[src/rtl/scan_seq_pkg.sv]
// scan_seq_pkg: shared states, channel constants and next-channel lookup for the scan sequencer
package scan_seq_pkg;
  localparam int NUM_CH = 8;
  localparam int CH_W = 3;
  typedef enum logic [1:0] {IDLE, DWELL, GAP} state_t;
  typedef struct packed {
    logic [CH_W-1:0] nxt;
    logic last;
  } ch_step_t;
  function automatic ch_step_t next_ch(input logic [CH_W-1:0] cur, input logic [NUM_CH-1:0] mask);
    ch_step_t r;
    r.nxt = '0;
    r.last = 1'b1;
    for (int i = NUM_CH - 1; i >= 0; i--)
      if (!mask[i]) r.nxt = CH_W'(i);
    for (int i = NUM_CH - 1; i >= 0; i--)
      if (!mask[i] && CH_W'(i) > cur) begin
        r.nxt = CH_W'(i);
        r.last = 1'b0;
      end
    return r;
  endfunction
endpackage

[src/rtl/scan_select_seq_timer.sv]
// dwell_timer: loadable down-counter that holds at zero, shared by dwell and gap timing
module dwell_timer #(
  parameter int W = 8
) (
  input  logic         clk,
  input  logic         rst,
  input  logic         load,
  input  logic [W-1:0] val,
  input  logic         en,
  output logic         zero
);
  logic [W-1:0] cnt;
  always_ff @(posedge clk)
    cnt <= rst ? '0 : load ? val : (en && cnt != '0) ? cnt - 1'b1 : cnt;
  assign zero = cnt == '0;
endmodule

[src/rtl/scan_select_seq.sv]
// scan_select_seq: 3-to-8 decoder select/enable sequencer with dwell, break-before-make gap, loop mode and optional SCAN_SKIP_EN skip mask
module scan_select_seq
  import scan_seq_pkg::*;
#(
  parameter int DWELL_W = 8,
  parameter int GAP_CYC = 1
) (
  input  logic               clk,
  input  logic               rst,
  input  logic               start,
  input  logic               stop,
  input  logic               loop_mode,
  input  logic [DWELL_W-1:0] dwell,
  output logic               sel_a,
  output logic               sel_b,
  output logic               sel_c,
  output logic               sel_en,
  output logic               busy,
  output logic               done,
  output logic               wrap
`ifdef SCAN_SKIP_EN
  ,
  input  logic [NUM_CH-1:0]  skip_mask
`endif
);
  localparam logic [DWELL_W-1:0] GAP_VAL = DWELL_W'(GAP_CYC > 0 ? GAP_CYC - 1 : 0);
  state_t state, state_n;
  logic [CH_W-1:0] ch, ch_n;
  logic [DWELL_W-1:0] d_q, d_n, d_in, tval;
  logic [NUM_CH-1:0] mask_q, mask_n, mask_in;
  logic loop_q, loop_n, en_n, done_n, wrap_n, tload, zero;
  ch_step_t step, first;
`ifdef SCAN_SKIP_EN
  assign mask_in = skip_mask;
`else
  assign mask_in = '0;
`endif
  assign d_in = dwell == '0 ? DWELL_W'(1) : dwell;
  assign {sel_a, sel_b, sel_c} = ch;
  dwell_timer #(.W(DWELL_W)) u_timer (
    .clk (clk),
    .rst (rst),
    .load(tload),
    .val (tval),
    .en  (state != IDLE),
    .zero(zero)
  );
  always_comb begin
    step = next_ch(ch, mask_q);
    first = next_ch(CH_W'(NUM_CH - 1), mask_in);
    state_n = state;
    ch_n = ch;
    en_n = sel_en;
    done_n = 1'b0;
    wrap_n = 1'b0;
    d_n = d_q;
    loop_n = loop_q;
    mask_n = mask_q;
    tload = 1'b0;
    tval = d_q - 1'b1;
    case (state)
      IDLE:
        if (start && !stop) begin
          d_n = d_in;
          loop_n = loop_mode;
          mask_n = mask_in;
          done_n = &mask_in;
          if (!(&mask_in)) begin
            state_n = DWELL;
            ch_n = first.nxt;
            en_n = 1'b1;
            tload = 1'b1;
            tval = d_in - 1'b1;
          end
        end
      DWELL:
        if (zero) begin
          if (step.last && !loop_q) begin
            state_n = IDLE;
            en_n = 1'b0;
            done_n = 1'b1;
          end else if (GAP_CYC > 0) begin
            state_n = GAP;
            en_n = 1'b0;
            tload = 1'b1;
            tval = GAP_VAL;
          end else begin
            ch_n = step.nxt;
            tload = 1'b1;
            wrap_n = step.last;
          end
        end
      GAP:
        if (zero) begin
          state_n = DWELL;
          ch_n = step.nxt;
          en_n = 1'b1;
          tload = 1'b1;
          wrap_n = step.last;
        end
      default: state_n = IDLE;
    endcase
    if (stop) begin
      state_n = IDLE;
      en_n = 1'b0;
      done_n = 1'b0;
      wrap_n = 1'b0;
      tload = 1'b0;
    end
  end
  always_ff @(posedge clk)
    if (rst) begin
      state <= IDLE;
      ch <= '0;
      sel_en <= 1'b0;
      busy <= 1'b0;
      done <= 1'b0;
      wrap <= 1'b0;
      d_q <= '0;
      loop_q <= 1'b0;
      mask_q <= '0;
    end else begin
      state <= state_n;
      ch <= ch_n;
      sel_en <= en_n;
      busy <= state_n != IDLE;
      done <= done_n;
      wrap <= wrap_n;
      d_q <= d_n;
      loop_q <= loop_n;
      mask_q <= mask_n;
    end
endmodule

[config.mk]
export PLATFORM = ihp-sg13g2
export DESIGN_NAME = scan_select_seq
export DESIGN_NICKNAME = d
export VERILOG_FILES = /design/src/rtl/scan_seq_pkg.sv /design/src/rtl/scan_select_seq_timer.sv /design/src/rtl/scan_select_seq.sv
export SDC_FILE = /design/constraint.sdc
export NUM_CORES = 1
export LEC_CHECK = 0
export BUFFER_PORTS_ARGS = -buffer_cell sg13g2_buf_1
export CORE_MARGIN = 30
export CORE_UTILIZATION = 30
export DETAILED_ROUTE_END_ITERATION = 6
export GPL_ROUTABILITY_DRIVEN = 0
export PLACE_DENSITY = 0.47
export SLEW_MARGIN = 0
export SYNTH_ARGS = -nofsm -noshare
export SYNTH_HDL_FRONTEND = slang
export SYNTH_SLANG_ARGS = --single-unit
[constraint.sdc]
create_clock -name clk -period 1.2 [get_ports clk]
set_input_delay 0.36 -clock clk [delete_from_list [all_inputs] [get_ports clk]]
set_output_delay 0.36 -clock clk [all_outputs]
set_load 0.02 [all_outputs]
Word-level counts from Yosys, hierarchy flattened

Cells that the tools add are included.

Bits in registers: 26
Input bits: 13
Output and inout port bits: 7
Word-level logic and storage cells: 81

Add/subtract/negate cells: 3
Magnitude comparators: 7
Equality and inequality tests: 5
Mux-type cells: 34
Bitwise logic cells: 3
Reductions and logical operators: 20

Operators by type and width:

| kind                | count |
|---|---|
| $mux 8              | 6 |
| $mux 4              | 7 |
| $sub 8x1->8 const B | 3 |
| $logic_not 8->1     | 2 |
| $pmux 8 s2          | 1 |
| $gt 3x3->1 const A  | 4 |
| $mux 2              | 5 |
| $mux 1              | 9 |
| $reduce_bool 2->1   | 4 |
| $reduce_bool 8->1   | 1 |
| $reduce_or 4->1     | 2 |
| $gt 2x3->1 const A  | 2 |
| $mux 3              | 2 |
| $pmux 1 s3          | 2 |
| $pmux 2 s3          | 1 |
| $pmux 3 s2          | 1 |
| $ne 2x1->1 const B  | 2 |
| $reduce_and 4->1    | 1 |
| $gt 1x3->1 const A  | 1 |
| $logic_and 1x1->1   | 3 |
| $not 1->1           | 3 |
| $reduce_and 3->1    | 1 |
| $reduce_bool 3->1   | 1 |
| $eq 2x1->1 const B  | 1 |
| 6 further kinds     | 7 |

Depth between registers and ports, before layout

Gate-level depths: netlist of run 1.

Depth after elaboration: 14
Gate-level depth with buffers: 7
Depth with buffers taken out: 5

Modules after synthesis

A second synthesis of run 1 with hierarchy kept.

Cells, all modules: 212
Area total of the unflattened synthesis: 3026.3 um^2

By module, submodules not included:

| module          | instances | cells an instance | area an instance (um^2) |
|---|---|---|---|
| scan_select_seq | 1         | 146               | 2088.3 |
| dwell_timer     | 1         | 66                | 938.0 |

Worst setup path after synthesis of run 1

Ideal clock, no wire load.

Path type: input to register
From: input port start
To: register u_timer.cnt[4]
Arrival: 1.017 ns
Data required time: 1.061 ns
Slack: 0.045 ns
Stages: 4
Cell sequence: inv_1 > nor4_2 > mux2_1 > a221oi_1

Word-level cells in the longest chain between the ends: 5
Elaborated cells between the ends (all ways): 8
Classes of those cells: 6 x mux; 2 x reduce/logical

Ends and longest elaborated chain:

| element                                     | line                        | text |
|---|---|---|
| from (decl)                                 | scan_select_seq.sv:10       | `input logic start,` |
| $logic_and 1x1->1 *                         | scan_select_seq.sv:63       | `if (start && !stop) begin` |
| $mux 1                                      | scan_select_seq.sv:63       |  |
| $pmux 1 s3                                  | scan_select_seq.sv:61       | `case (state)` |
| $mux 1                                      | scan_select_seq.sv:103      | `if (stop) begin` |
| $mux 8 or $reduce_bool 2->1 (tied branches) | n/a                         |  |
| to (signal assigned)                        | scan_select_seq_timer.sv:14 | `cnt <= rst ? '0 : load ? val : (en && cnt != '0) ? cnt - 1'b1 : cnt;` |
| to (decl)                                   | scan_select_seq_timer.sv:12 | `logic [W-1:0] cnt;` |

Every way passes the cells marked *; elsewhere a longest branch is shown, timed or not.
A chain may end at the register's enable or synchronous reset.

Worst setup path in the final report of run 1

From: register u_timer.cnt[6]
To: register u_timer.cnt[5]

Word-level cells in the longest chain between the ends: 5
Elaborated cells between the ends (all ways): 11
Classes of those cells: 7 x mux; 4 x reduce/logical

Ends and longest elaborated chain:

| element                                     | line                                         | text |
|---|---|---|
| $logic_not 8->1                             | scan_select_seq_timer.sv:15                  | `assign zero = cnt == '0;` |
| $mux 1 (on tied branches)                   | scan_select_seq.sv:94, scan_select_seq.sv:77 |  |
| $pmux 1 s3                                  | scan_select_seq.sv:61                        |  |
| $mux 1                                      | scan_select_seq.sv:103                       |  |
| $mux 8 or $reduce_bool 2->1 (tied branches) | n/a                                          |  |

Parallel ways exist; a longest one is shown, timed or not.

==> results of run 1 <==
==> what timing repair did <==
item                                    CTS  global route
gates resized for setup                   7            17
cloned                                    0             0
pin swaps                                 5            20
endpoints found under the hold margin     0             0
setup buffers                             5             4
endpoints found under the setup margin    5            12
==> metal layers <==
metal,global-route usage [%],wire length [um],vias up
Metal5,0,0,-
Metal4,0,56,0
Metal3,6.122,3097,12
Metal2,8.183,3351,773
Metal1,-,-,964
==> cell usage after synthesis, types with 3 or more instances <==
master    instances  share of area (%)
inv_1             5               0.89
buf_1             3               0.71
nand3_1           4                1.2
xor2_1            3                1.4
dfrbpq_1         26                 42
a21oi_1          26                7.7
nor2_1           11                2.6
and4_2            3                1.6
a221oi_1          7                3.3
o21ai_1          16                4.7
xnor2_1           4                1.9
nand2b_1          5                1.5
nand2_1          22                5.2
nor4_2            4                2.8
nor4_1            6                2.1
or4_1             5                2.4
nor2b_1           7                2.1
a21o_1            3                1.2
and2_1            4                1.2
nor3_1           17                5.0
or2_1             3               0.89
==> how the worst min path moves through the flow <==
stage | slack [ns] | startpoint | to | cells past startpoint
detailed placement | 0.31 | d_q[7] | d_q[7] | 2
floorplan | 0.25 | loop_q | done | 1
global placement | 0.31 | d_q[7] | d_q[7] | 2
global route | 0.32 | loop_mode | loop_q | 3
finish | 0.32 | d_q[7] | d_q[7] | 2
CTS | 0.32 | loop_mode | loop_q | 3
==> state kept, by name (all words and copies together) (netlist names) <==
signal / flops
loop_q: 1
u_timer.cnt: 8
wrap: 1
busy: 1
ch: 3
done: 1
sel_en: 1
state: 2
d_q: 8
==> power groups by stage <==
stage          Combinational (uW)  Sequential, uW  Clock (uW)
2_1_floorplan                 195            1260           0
3_3_place_gp                  332            1260           0
3_5_place_dp                  329            1260           0
4_1_cts                       342            1240         385
5_1_grt                       409            1250         409
6_report                      369            1240         360
==> per-stage QoR <==
| step | std cells | setup slack, ns | TNS, ns |
|---|---|---|---|
| floorplan | 226 | 0.04457 | 0 |
| global placement | 304 | -0.06336 | -0.5228 |
| detailed placement | 304 | -0.07646 | -0.5705 |
| CTS | 316 | -0.01092 | -0.01092 |
| global route | 319 | -0.04887 | -0.2694 |
| finish | 319 | 0.03208 | 0 |
==> worst max-delay path, cell delays in order, from the launching register on <==
cell and delay (ns):
dfrbpq_2 0.20, nor4_2 0.18, nand3b_1 0.15, a21o_2 0.22
buf_8 0.10, and4_2 0.09, nor3_1 0.09
==> area by class of cell <==
cell class                      instances  area [um^2]  share of cell area [%]
Clock buffer                            5        72.58                   1.801
Sequential cell                        26         1279                   31.74
Tie cell                               26        188.7                   4.683
Inverter                                5        27.22                  0.6754
Timing Repair Buffer                   94        747.5                   18.55
Clock inverter                          2        10.89                  0.2701
Multi-Input combinational cell        161         1704                   42.28
==> cells by family (layout without fill, tap and decap cells) <==
logic type	after synthesis	in the layout	synth area share (%)
AOI/OAI and AO/OA	54	54	17.85
muxes	2	2	1.186
xor gates and xnor gates	7	7	3.322
and+or+nand+nor	98	98	31.55
buffers and inverters	13	106	4.211
DFF	26	26	41.64
other	1	26	0.2373
==> flow_metrics.py, run 1 <==
metrics = {
    "run_status": {
        "outcome": "finished clean",
    },
    "cells_and_area": {
        "diodes": 0,
        "area_delta_synth_final_pct": 31.73,
        "drive_gt1_share_pct": 14.11,
        "stdcell_area_um2": 4030,
        "post-route-util_pct": 40.87,
        "layout_common_cells": "80 x buf_1, 26 x tiehi, 23 x dfrbpq_1, 22 x nand2_1, 21 x a21oi_1",
        "num-fill-cells": 662,
        "nets": 332,
        "final_common_cell": "buf_1",
    },
    "power": {
        "power_density_nw_per_um2": 489.5,
        "p_switching_uw": 413.7,
        "seqPwrFrac_pct": 63.1,
        "clkPwrFrac_pct": 18.2,
        "power.internal_uw": 1559,
        "comb_power_share_pct": 18.7,
        "p_sw_share_pct": 20.97,
        "total_power_uw": 1973,
        "ir_drop_mv": 4.750,
        "leakage_uw": 0.3731,
    },
    "route": {
        "num_vias": 1749,
        "drt-total-wl_um": 6506,
        "detail_route.wl_per_cell_um": 20.39,
        "drtAntennaViolNets": 0,
        "drtIter0Drc": 119,
        "remaining_drc_errors": 0,
        "firstDrtPassIters": 4,
        "vias_per_cell": 5.483,
    },
    "sta": {
        "setup_viol": 0,
        "fin_crit_ns": 1.168,
        "finalCritPeriodShare_pct": 97.33,
        "worstMarginPinSlew_ns": 0.2005,
        "clock_skew_ns": 0.003539,
        "rsz0062_at_grt": "true",
        "final_max_slew_viol_count": 0,
        "drv_fanout": 0,
        "hold_viol_final": 0,
        "fmax_mhz": 856.2,
        "maxSlewHeadroom_pct": 92.00,
        "holdWs_ns": 0.3225,
    },
    "logic_synthesis": {
        "yosysWarnings": 1,
        "synth_flop_cell": "dfrbpq_1",
        "syn-instance-count": 201,
        "syn-cell-area_um2": 3059,
        "synth-seq-cells": 26,
        "synth.yosys.seq_area_share_pct": 41.64,
        "netlist-cell-type-count": 33,
        "postSynthAreaPerCell_um2": 15.22,
    },
    "clocking": {
        "clk_latency_ns": 0.20,
        "cts_tree": "done",
        "cts.sinks": 26,
        "clockBufferDepth": 2,
        "htreeDepth": 2,
        "cts_buffers": 5,
        "postCtsHoldBufs": 0,
        "cts-root-buf": "buf_4",
        "cts.clk_slew.worst_paths_ns": 0.05,
    },
    "grt": {
        "overflow": 0,
        "grt_pass1_vias": 1827,
        "track_usage_pct": 3.524,
        "grt_max_degree": 9,
        "grt_pass1_wl_um": 10610,
        "antenna_found_initial": 0,
    },
    "critical_path": {
        "required_ns": 1.26,
        "r2r_end": "u_timer.cnt[5]",
        "setup.worst_path.start": "u_timer.cnt[6]",
        "worstSetupStartpointType": "flip-flop",
        "worst-setup-path-type": "reg -> reg",
        "worst-path-max-fanout": 7,
        "reg2reg_depth": 6,
        "critPathArrivalTime_ns": 1.23,
        "reg2reg_from": "u_timer.cnt[6]",
        "endpoint": "u_timer.cnt[5]",
        "end_kind": "flip-flop",
        "reg2reg_setup_slack_ns": 0.03,
    },
    "floorplanning": {
        "rows": 26,
        "start_util_pct": 31.03,
        "nWellTaps": 0,
        "ios": 20,
        "die_w_um": 161.0,
        "die_h_um": 161.0,
        "core_area_um2": 9859,
        "dieArea_um2": 25910,
    },
    "hold_path": {
        "worstHoldPathType": "reg -> reg",
    },
    "placed_design": {
        "hpwlAfterDp_um": 5305,
        "dpl_cell_area_um2": 3788,
        "portBuffers": 19,
    },
    "run": {
        "drv_cap": 0,
    },
}
No activity file was read; power rests on OpenSTA's default activity.
==> inputs of run 2 (changes only) <==
CORE_UTILIZATION = 39   (was 30)
PLACE_DENSITY = 0.59   (was 0.47)
REMOVE_ABC_BUFFERS = 1   (was default)
==> flow_metrics.py, run 2 (synthesized netlist as in run 1, its figures left out) <==
metrics = {
    "run_status": {
        "outcome": "finished clean",
    },
    "floorplanning": {
        "die_w_um": 148.6,
        "die_h_um": 148.6,
        "core_area_um2": 7679,
        "start_util_pct": 39.84,
        "dieArea_um2": 22070,
        "ios": 20,
        "rows": 23,
        "nWellTaps": 0,
    },
    "clocking": {
        "cts_buffers": 5,
        "htreeDepth": 2,
        "postCtsHoldBufs": 0,
        "cts.clk_slew.worst_paths_ns": 0.05,
        "cts-root-buf": "buf_4",
        "clk_latency_ns": 0.20,
        "cts.sinks": 26,
        "cts_tree": "done",
        "clockBufferDepth": 2,
    },
    "grt": {
        "grt_pass1_wl_um": 10030,
        "grt_max_degree": 9,
        "overflow": 0,
        "track_usage_pct": 3.965,
        "antenna_found_initial": 0,
        "grt_pass1_vias": 1751,
    },
    "power": {
        "clkPwrFrac_pct": 18.1,
        "power.internal_uw": 1545,
        "total_power_uw": 1949,
        "p_sw_share_pct": 20.68,
        "seqPwrFrac_pct": 64.0,
        "power_density_nw_per_um2": 497.2,
        "leakage_uw": 0.2438,
        "ir_drop_mv": 2.291,
        "comb_power_share_pct": 17.9,
        "p_switching_uw": 402.9,
    },
    "placed_design": {
        "hpwlAfterDp_um": 4864,
        "portBuffers": 19,
    },
    "sta": {
        "fin_crit_ns": 1.164,
        "rsz0062_at_grt": "true",
        "fmax_mhz": 859.0,
        "worstMarginPinSlew_ns": 0.1763,
        "finalCritPeriodShare_pct": 97.01,
        "maxSlewHeadroom_pct": 92.97,
        "setup_viol": 0,
        "hold_viol_final": 0,
        "clock_skew_ns": 0.004820,
        "final_max_slew_viol_count": 0,
        "drv_fanout": 0,
    },
    "cells_and_area": {
        "multi_input_area_um2": 1680,
        "area_delta_synth_final_pct": 28.11,
        "num-fill-cells": 490,
        "layout_common_cells": "65 x buf_1, 26 x tiehi, 25 x a21oi_1, 24 x dfrbpq_1, 22 x nand2_1",
        "diodes": 0,
        "drive_gt1_share_pct": 12.79,
        "post-route-util_pct": 51.04,
        "final_common_cell": "buf_1",
        "ff_latch_area_um2": 1277,
        "reg_top3": "d_q x8, u_timer.cnt x8, ch x3",
        "nets": 318,
    },
    "critical_path": {
        "critPathArrivalTime_ns": 1.25,
        "worst-setup-path-type": "reg -> reg",
        "required_ns": 1.29,
        "end_kind": "flip-flop",
        "worstSetupStartpointType": "flip-flop",
        "worst-path-max-fanout": 5,
    },
    "route": {
        "drtIter0Drc": 76,
        "drtAntennaViolNets": 0,
        "num_vias": 1732,
        "remaining_drc_errors": 0,
        "drt-total-wl_um": 6287,
        "detail_route.wl_per_cell_um": 20.61,
        "metal2Wirelength_um": 3289,
        "vias_per_cell": 5.679,
        "route.metal4.wl_um": 171,
        "firstDrtPassIters": 4,
        "metal3_length_um": 2826,
    },
    "hold_path": {
        "worstHoldPathType": "reg -> reg",
    },
    "run": {
        "drv_cap": 0,
    },
}
==> run 2: cell types whose count changed in the layout (fill, tap and decap cells not counted), sizes merged <==
cell and delta:
buf -14
==> run 2: metrics by stage <==
stage / cells / setup TNS (ns) / hold WS (ns) / area, um^2 / setup slack [ns]
CTS: 299 / 0 / 0.2865 / 3834 / 0.02000
global route: 305 / -0.1963 / 0.3114 / 3919 / -0.03808
global placement: 287 / -0.09447 / 0.2841 / 3705 / -0.05222
detailed placement: 287 / -0.1218 / 0.2790 / 3705 / -0.04015
floorplan: 218 / -2.057 / 0.2521 / 3139 / -0.2363
finish: 305 / 0 / 0.2837 / 3919 / 0.03586
==> run 2: layout make-up <==
class / count / share of cell area [%]
repair buffers: 80 / 16.90
clock inverters: 2 / 0.2778
clock buffers: 5 / 1.852
multi-input cells: 161 / 42.87
inverters: 5 / 0.6944
flip-flops and latches: 26 / 32.59
tie cells: 26 / 4.815
==> run 2: worst max-delay path, stage by stage, from the launching register on <==
cell,delay [ns]
dfrbpq_2,0.21
or2_2,0.15
or4_1,0.26
buf_1,0.11
o21ai_1,0.10
and4_2,0.20
nor3_1,0.04
==> run 2: path summary, 6_finish.rpt <==
check,startpoint,endpoint,slack (ns),cells after the start
min reg2reg,loop_q,done,0.28,1
max,u_timer.cnt[0],u_timer.cnt[5],0.04,6
max reg2reg,u_timer.cnt[0],u_timer.cnt[5],0.04,6
min,loop_q,done,0.28,1
==> run 2: per-layer routing <==
metal   vias up  GRT usage, %  share of wire [%]
Metal5        -             0                  0
Metal4        0             0                2.7
Metal3       33         6.479                 45
Metal2      763         9.733                 52
Metal1      936             -                  -
==> run 2: power by group through the flow <==
stage	Combinational (uW)	Clock, uW	Sequential, uW
5_1_grt	383	395	1250
4_1_cts	325	370	1250
3_5_place_dp	312	0	1260
2_1_floorplan	180	0	1260
3_3_place_gp	311	0	1260
6_report	348	353	1250
==> run 2: repair_timing <==
item	CTS	global route
resized for setup	0	11
setup buffers	5	6
pin swaps	3	12
endpoints found under the setup margin	1	11
